File: src/rtl/logic_basic_queue_pkg.sv
// logic_basic_queue_pkg: width helpers and default-configuration types shared
// by the queue controller and the code that pairs it with its memory.
package logic_basic_queue_pkg;

  // Pointer width for a memory of 'capacity' entries (never below 1 bit).
  function automatic int addr_width(input int capacity);
    return (capacity > 1) ? $clog2(capacity) : 1;
  endfunction

  // Width needed to hold any count from 0 up to and including 'max_count'.
  function automatic int count_width(input int max_count);
    return (max_count > 0) ? $clog2(max_count + 1) : 1;
  endfunction

  // Types for the default four-entry configuration.
  localparam int DEFAULT_CAPACITY = 4;
  typedef logic [addr_width(DEFAULT_CAPACITY)-1:0]      ptr_t;
  typedef logic [count_width(DEFAULT_CAPACITY)-1:0]     count_t;
  typedef logic [count_width(DEFAULT_CAPACITY + 1)-1:0] level_t;

endpackage

File: src/rtl/logic_basic_queue_controller.sv
// logic_basic_queue_controller: queue control for an external synchronous
// memory (logic_basic_queue_generic_memory) plus a one-word output stage
// formed by the memory's read register. Holds CAPACITY+1 words in total.
//
// Optional feature: define LOGIC_BASIC_QUEUE_CONTROLLER_ALMOST_FLAGS_EN to get
// registered almost_full / almost_empty flags; otherwise both are tied to 0.
//
// Handshake rule (both sides): a word moves on a rising aclk edge exactly when
// tvalid and tready are both high; tvalid, once high, holds with stable tdata
// until that transfer; tready may change freely and never depends on tvalid.
module logic_basic_queue_controller
  import logic_basic_queue_pkg::*;
#(
  parameter int DATA_WIDTH   = 1,
  parameter int CAPACITY     = 4,
  parameter int ALMOST_FULL  = CAPACITY - 1,
  parameter int ALMOST_EMPTY = 1,
  localparam int AW = addr_width(CAPACITY),
  localparam int LW = count_width(CAPACITY + 1)
) (
  input  logic                  aclk,
  input  logic                  areset_n,
  input  logic                  rx_tvalid,
  output logic                  rx_tready,
  input  logic [DATA_WIDTH-1:0] rx_tdata,
  output logic                  tx_tvalid,
  input  logic                  tx_tready,
  output logic [DATA_WIDTH-1:0] tx_tdata,
  output logic                  write_enable,
  output logic [DATA_WIDTH-1:0] write_data,
  output logic [AW-1:0]         write_pointer,
  output logic                  read_enable,
  output logic [AW-1:0]         read_pointer,
  input  logic [DATA_WIDTH-1:0] read_data,
  output logic [LW-1:0]         level,
  output logic                  almost_full,
  output logic                  almost_empty
);

  localparam int CW = count_width(CAPACITY);
  localparam logic [CW-1:0] CAP_C = CW'(CAPACITY);

  // Reject configurations the pointer arithmetic cannot support.
  if (CAPACITY < 2 || (CAPACITY & (CAPACITY - 1)) != 0 ||
      ALMOST_FULL < 0 || ALMOST_FULL > CAPACITY + 1 ||
      ALMOST_EMPTY < 0 || ALMOST_EMPTY > CAPACITY + 1) begin : g_bad_params
    $error("logic_basic_queue_controller: unsupported CAPACITY/threshold parameters");
  end

  logic [AW-1:0] wp;
  logic [AW-1:0] rp;
  logic [CW-1:0] mem_count;
  logic [CW-1:0] mem_count_nxt;
  logic          tx_tvalid_nxt;
  logic [LW-1:0] level_nxt;
  logic          wr_fire;
  logic          rd_fire;

  // Memory is only read when it holds data and the output register is free or
  // being emptied this cycle. Since mem_count counts words already written,
  // a read never targets the slot being written in the same cycle. Both
  // strobes are gated by reset so the memory port is idle while it is held.
  assign wr_fire = areset_n & rx_tvalid & rx_tready;
  assign rd_fire = areset_n & (mem_count != '0) & (~tx_tvalid | tx_tready);

  assign write_enable  = wr_fire;
  assign write_data    = rx_tdata;
  assign write_pointer = wp;
  assign read_enable   = rd_fire;
  assign read_pointer  = rp;
  // The memory's read register is the output stage: it holds while no read
  // is issued, so tx_tdata stays stable throughout a stall.
  assign tx_tdata      = read_data;

  // Next-state values for the occupancy counters and output-stage valid.
  always_comb begin
    mem_count_nxt = mem_count;
    case ({wr_fire, rd_fire})
      2'b10:   mem_count_nxt = mem_count + CW'(1);
      2'b01:   mem_count_nxt = mem_count - CW'(1);
      default: mem_count_nxt = mem_count;
    endcase
    tx_tvalid_nxt = tx_tvalid;
    if (rd_fire) begin
      tx_tvalid_nxt = 1'b1;
    end else if (tx_tvalid && tx_tready) begin
      tx_tvalid_nxt = 1'b0;
    end
    level_nxt = LW'(mem_count_nxt) + LW'(tx_tvalid_nxt);
  end

  // Pointers, counts, output valid and registered write-side ready.
  always_ff @(posedge aclk) begin
    if (!areset_n) begin
      wp        <= '0;
      rp        <= '0;
      mem_count <= '0;
      tx_tvalid <= 1'b0;
      rx_tready <= 1'b0;
      level     <= '0;
    end else begin
      if (wr_fire) begin
        wp <= wp + AW'(1);
      end
      if (rd_fire) begin
        rp <= rp + AW'(1);
      end
      mem_count <= mem_count_nxt;
      tx_tvalid <= tx_tvalid_nxt;
      rx_tready <= (mem_count_nxt < CAP_C);
      level     <= level_nxt;
    end
  end

`ifdef LOGIC_BASIC_QUEUE_CONTROLLER_ALMOST_FLAGS_EN
  localparam logic [LW-1:0] AF_C = LW'(ALMOST_FULL);
  localparam logic [LW-1:0] AE_C = LW'(ALMOST_EMPTY);

  // Threshold flags track the same next level that loads the level register.
  always_ff @(posedge aclk) begin
    if (!areset_n) begin
      almost_full  <= 1'b0;
      almost_empty <= 1'b1;
    end else begin
      almost_full  <= (level_nxt >= AF_C);
      almost_empty <= (level_nxt <= AE_C);
    end
  end
`else
  assign almost_full  = 1'b0;
  assign almost_empty = 1'b0;
`endif

endmodule

File: config.mk
export PLATFORM = asap7
export DESIGN_NAME = logic_basic_queue_controller
export DESIGN_NICKNAME = d
export VERILOG_FILES = /design/src/rtl/logic_basic_queue_pkg.sv /design/src/rtl/logic_basic_queue_controller.sv
export SDC_FILE = /design/constraint.sdc
export NUM_CORES = 1
export LEC_CHECK = 0
export ABC_AREA = 1
export BUFFER_PORTS_ARGS = -buffer_cell BUFx2_ASAP7_75t_R
export CAP_MARGIN = 25
export CORE_MARGIN = 1
export CORE_UTILIZATION = 57
export CORNER = TC
export DETAILED_ROUTE_END_ITERATION = 10
export GPL_TIMING_DRIVEN = 0
export PLACE_DENSITY = 0.84
export SLEW_MARGIN = 20
export SYNTH_ARGS = -nofsm -noshare
export SYNTH_HDL_FRONTEND = slang
export SYNTH_SLANG_ARGS = --single-unit
File: constraint.sdc
# times in ps, capacitances in fF
create_clock -name aclk -period 540 [get_ports aclk]
set_input_delay 54 -clock aclk [delete_from_list [all_inputs] [get_ports aclk]]
set_output_delay 54 -clock aclk [all_outputs]
set_load 1 [all_outputs]
==> results.md, run 1 <==
- PwrDens: 11760 nW/um2
- Crit-path max cell delay: 77 ps
- Fmax: ~3700 MHz
- CTS Hold Buffers Added: 0
- Kind of critical path: reg -> reg
- Worst Path Required: 571 ps
- RSZ-0062 raised after global routing: false
- Wire per inst: 1.160 um
- First-pass GRT wire length: 291 um
- Worst slew pin tran: 68.27 ps
- I/O Buffers: 15
- Hold path start: areset_n
- # setup viols final: 0
- H-tree depth: 1
- Pint: ~90 uW
- Clk Latency, worst-skew pair: a little over 40 ps
- Post-layout nets: around 120
- Max-cap violations: 0
- Final worst-path cycle share: just under 50%
- Post-synthesis adder-cell area fraction: 0%
- Initial drt markers: 11
- Power share of the clock group: 10.7%
- Slew headroom: between 70% and 80%
- Crit-path slowest cell: DFFHQNx1
- Status: finished clean
- Synth top area cells: DFFHQNx1, NAND3x1, OAI21x1, NAND2x1, NAND2x2
- Register area share after synthesis: 29.63%
- Critical path, cell by cell: NAND3x1, AOI21x1, NAND2x1, NAND2x1, XOR2x2, NAND2x2, AOI21x1
- Seq pwr share: between 30% and 40%
- Worst path arrival time: approximately 300 ps
- Most area-hungry cell type in the Yosys netlist: DFFHQNx1
- Combinational family with the most area after synthesis: simple AND/OR/NAND/NOR gates
- Clock transition at path regs: ~23 ps
- CTS max path bufs: 2
- Compound-Gate Fraction of Synth Area: 16.05%
- IO Pins: 21
- Simple-gate share of the synthesized area: 39.51%
- CTS tree: built
- Crit-path max FO: 4
- Post-route DRC violation count: 0
- Comb power frac: roughly 59%
- Minimum clock period: approximately 270 ps
- Initial Utilization: between 60% and 70%
- Detailed Routing Iterations Pass 1: 2
- Fin cells: between 100 and 150
- Crit. Startpoint: mem_count[1]
- Pre-CTS setup slack: about 270 ps
- Syn Area/Cell: 0.1284 um2
- Yosys top cell area share: 29.63%
- Die ar.: about 43 um2
- Setup TNS Final: 0 ps
- Setup repair bufs after CTS: 0
- M4 WL post-DR: between 10 and 15 um
- Final setup margin: 272.0 ps
- Worst Hold Class: in -> reg
- Number of cell rows: 16
- Grt ovf: 0
- R2r startpoint: mem_count[1]
- Area Overhead vs Synth: 20.37%
- GP Congestion: roughly 0.48
- Final Slew Violations: 0
- Total CTS buffers: 3
- Startpoint Class: register
- Wl on M2: around 61 um
- Mapped Area: between 10 and 15 um2
- WL final: between 150 and 200 um
- # diodes: 0
- Final instance area: between 10 and 15 um2
- Filler cells: roughly 120
- Clock skew: about 2.5 ps
- Static Leak: 12.03 nW
- Post-Syn Instances: 92
- CTS sink count: 12
- Post-DP HPWL: between 100 and 150 um
- P_sw: between 70 and 80 uW
- Vias per inst: around 5.3
- Chip height: approximately 6.6 um
- DP Cell Count: 140
- XOR/XNOR Fraction of Synth Area: 1.358%
- M3 WL post-DR: just under 80 um
- Vias: about 770
- Layout cell share with drive strength beyond 1: a little under two fifths
- Largest net degree at the start of global routing: 11
- GR Util All Layers: about 5.4%
- Maximum vdd drop: 4.639 mV
- Synth Register Bits: 12
- Sw frac: a little under half
- Post-route core utilization: approximately three quarters
- Placed Area: ~14 um2
- # resized after CTS: 0
- Setup crit end kind: register
- Die width: 6.551 um
- Final hold vios: 0
- Number of library cell types mapped by synthesis: 23
- Core Area: 19.36 um2
- Number of global-route vias before repair: ~730
- Synth Warn #: 1
- Clock root buffer: BUFx2
- Antenna Nets Post-Route: 0
==> cell usage after synthesis <==
library cell   n
INVx2          1
NAND2x1        9
AOI21x1        5
INVx8          1
INVx1         12
OR3x1          2
DFFHQNx1      12
NAND2x2        5
NAND3x1        6
NOR2x1         8
BUFx2          4
OAI21x1        8
INVx6          1
BUFx12f        1
AO21x1         2
OA21x2         2
TIELOx1        1
NOR2x2         4
AND2x2         1
BUFx6f         1
XOR2x2         1
AND3x1         4
NAND3x2        1
==> logic make-up after synthesis <==
group                  count (synthesis)
XOR/XNOR                               1
AO/OA/AOI/OAI                         17
buffers and inverters                 21
other                                  1
flip-flops                            12
AND/OR/NAND/NOR                       40
==> layout make-up <==
type / count / area (um2) / share of cell area, %
multi-input cells: 58 / 6.721 / 47.28
repair buffers: 15 / 1.094 / 7.692
inverters: 15 / 0.8456 / 5.949
well taps: 32 / 0.9331 / 6.564
clock buffers: 4 / 0.3353 / 2.359
tie cells: 2 / 0.08748 / 0.6154
plain buffers: 6 / 0.6998 / 4.923
flip-flops and latches: 12 / 3.499 / 24.62
==> metal layers <==
| layer | part of all wire (%) | vias up | GRT usage (%) |
|---|---|---|---|
| M1 | - | 320 | - |
| M2 | 37 | 399 | 10.63 |
| M3 | 47 | 34 | 10.26 |
| M4 | 7.2 | 15 | 1.600 |
| M5 | 7.8 | 0 | 3.996 |
| M6 | 0 | 0 | 0 |
| M7 | 0 | - | 0 |
==> cell usage in the layout, fill, tap and decap left out, drive strengths merged <==
| master | instances |
|---|---|
| BUF | 25 |
| INV | 15 |
| NAND2 | 14 |
| DFFHQN | 12 |
| NOR2 | 12 |
| OAI21 | 8 |
| NAND3 | 7 |
| AOI21 | 5 |
| AND3 | 4 |
| AO21 | 2 |
| OR3 | 2 |
| OA21 | 2 |
| TIELO | 2 |
| AND2 | 1 |
| XOR2 | 1 |
==> sequential cells by signal, summed over array words and instances (netlist names) <==
register,cells
tx_tvalid,1
rx_tready,1
level,3
read_pointer,2
mem_count,3
write_pointer,2
==> stage by stage <==
stage | hold WS, ps | power, mW
2_1_floorplan | 65.71 | 0.1372
3_3_place_gp | 67.70 | 0.1499
3_5_place_dp | 68.99 | 0.1512
4_1_cts | 29.45 | 0.1685
5_1_grt | 29.31 | 0.1737
6_report | 30.38 | 0.1672
==> power groups by stage <==
stage | Sequential [mW] | Clock (mW) | Combinational (mW)
2_1_floorplan | 0.0515 | 0 | 0.0857
3_5_place_dp | 0.0521 | 0 | 0.0992
5_1_grt | 0.0514 | 0.0191 | 0.103
4_1_cts | 0.0509 | 0.0182 | 0.0993
3_3_place_gp | 0.0520 | 0 | 0.0979
6_report | 0.0509 | 0.0179 | 0.0984
==> worst paths after layout <==
check | endpoint | slack [ps] | cells past startpoint
worst max register to register | level[2] | 272 | 7
worst max-delay path | level[2] | 272 | 7
worst min-delay path | read_pointer[1] | 30 | 2
worst min register to register | write_pointer[0] | 68 | 2
==> worst max-delay path: cells and delay by family, from the launching register on <==
kind	cells	cell delay (ps)
XOR/XNOR	1	40
AO/OA/AOI/OAI	2	38
flip-flops	1	77
AND/OR/NAND/NOR	4	101
No activity file was read; power rests on OpenSTA's default activity.
==> run 2: changes to the inputs <==
Settings changed: CORE_UTILIZATION 57 to 53, PLACE_DENSITY 0.84 to 0.79.
Clock period 540 ps to 275 ps, I/O delays scaled along.
==> results.md, run 2 (synthesis results as in run 1) <==
- Status: finished clean
- CTS sink count: 12
- Post-route core utilization: 67.58%
- Biggest regs: level x3, mem_count x3
- Initial Utilization: between 50% and 60%
- M3 Use GR: 9.451%
- Crit. Startpoint: mem_count[2]
- Worst slew pin tran: between 70 and 80 ps
- Worst Path Required: between 300 and 400 ps
- Final hold slack: approximately 4.1 ps
- First-pass GRT wire length: 286 um
- Static Leak: 12.13 nW
- Die width: approximately 6.7 um
- Vias: approximately 760
- Wl on M2: ~63 um
- IO Pins: 21
- Post-DP HPWL: between 100 and 150 um
- Filler cells: 121
- # setup viols final: 0
- Number of cell rows: 17
- Post-route DRC violation count: 0
- GP Congestion: 0.4598
- Grt M2 use: 11.09%
- Antenna Nets Post-Route: 0
- Setup repair bufs after CTS: 0
- Final worst-path cycle share: 95.96%
- Chip height: between 6 and 7 um
- Final Slew Violations: 0
- Core Area: ~21 um2
- Most common cell after layout, fill and taps aside: BUFx2
- Clock root buffer: BUFx2
- R2r startpoint: mem_count[2]
- Fmax: about 3800 MHz
- GR Util All Layers: under 10%
- Number of global-route vias before repair: about 730
- H-tree depth: 1
- Detailed Routing Iterations Pass 1: 2
- Worst Hold Class: in -> reg
- Clock transition at path regs: around 23 ps
- Hold path start: areset_n
- Gr busiest metal: M2
- Slew headroom: 76.94%
- Die ar.: approximately 45 um2
- # resized after CTS: 0
- Total CTS buffers: 3
- M4 WL post-DR: roughly 18 um
- Final hold vios: 0
- Wire per inst: roughly 1.2 um
- Kind of critical path: reg -> reg
- M4 usage: under 10%
- Largest net degree at the start of global routing: 11
- Worst path arrival time: 295 ps
- CTS Hold Buffers Added: 0
- # diodes: 0
- Startpoint Class: register
- Setup crit end kind: register
- PwrDens: approximately 23000 nW/um2
- M3 WL post-DR: between 70 and 80 um
- Grt ovf: 0
- Post-layout nets: around 120
- RSZ-0062 raised after global routing: false
- Initial drt markers: 16
- Layout cell share with drive strength beyond 1: 38.39%
- Total chip power: 334.3 uW
- Crit-path max FO: 4
- Minimum clock period: roughly 260 ps
- Setup TNS Final: 0 ps
- Most frequent cells in the layout: BUFx2, INVx1, DFFHQNx1
- CTS max path bufs: 2
- CTS tree: built
- Area Overhead vs Synth: 21.97%
- Clock skew: 2.593 ps
- Max-cap violations: 0
- I/O Buffers: 15
- Maximum vdd drop: a little over 10 mV
- Vias per inst: a little over 5
- WL final: 168 um
- Clk Latency, worst-skew pair: between 40 and 50 ps
[run 2: changes by cell type in the layout (fill, tap and decap cells not counted)]
| cell | before | now |
|---|---|---|
| NAND3x2 | 1 | 2 |
| NAND3x1 | 6 | 5 |
[run 2: metrics by stage]
stage	cells	setup slack [ps]	instance area, um2
2_1_floorplan	93	13.29	11.85
3_3_place_gp	142	4.929	13.94
3_5_place_dp	142	3.707	13.94
4_1_cts	146	7.267	14.27
5_1_grt	146	1.565	14.41
6_report	146	11.12	14.41
[run 2: worst max-delay path, stage by stage (launching register included)]
cell	delay [ps]
DFFHQNx1	78
INVx1	31
NOR2x2	23
NOR2x2	20
NAND3x1	26
NAND2x1	14
XOR2x2	40
NAND2x2	10
AOI21x1	11
[run 2: final cells by class]
class                   count  area (um2)  share of cell area, %
clock buffers               4      0.3353                  2.328
flip-flops and latches     12       3.499                  24.29
multi-input cells          58       6.853                  47.57
tie cells                   2     0.08748                 0.6073
repair buffers             15       1.094                  7.591
plain buffers               6      0.6998                  4.858
inverters                  15      0.8456                  5.870
well taps                  34      0.9914                  6.883
[run 2: final timing paths]
kind                                          to  slack (ps)  depth (start not counted)
worst max-delay path                    level[2]          11                          8
worst min-delay path             read_pointer[1]           4                          2
worst max register to register          level[2]          11                          8
worst min register to register  write_pointer[0]          69                          2
[run 2: power breakdown]
part | total (mW) | internal [mW] | switching [mW]
logic | 0.198 | 0.0778 | 0.120
registers | 0.101 | 0.0828 | 0.0182
clock network | 0.0353 | 0.0178 | 0.0175
[run 2: metal layers]
layer | vias to the layer above | share of wire, %
M4 | 10 | 11
M3 | 29 | 46
M2 | 400 | 38
M1 | 319 | -
M5 | 0 | 4.2
M6 | 0 | 0
M7 | - | 0
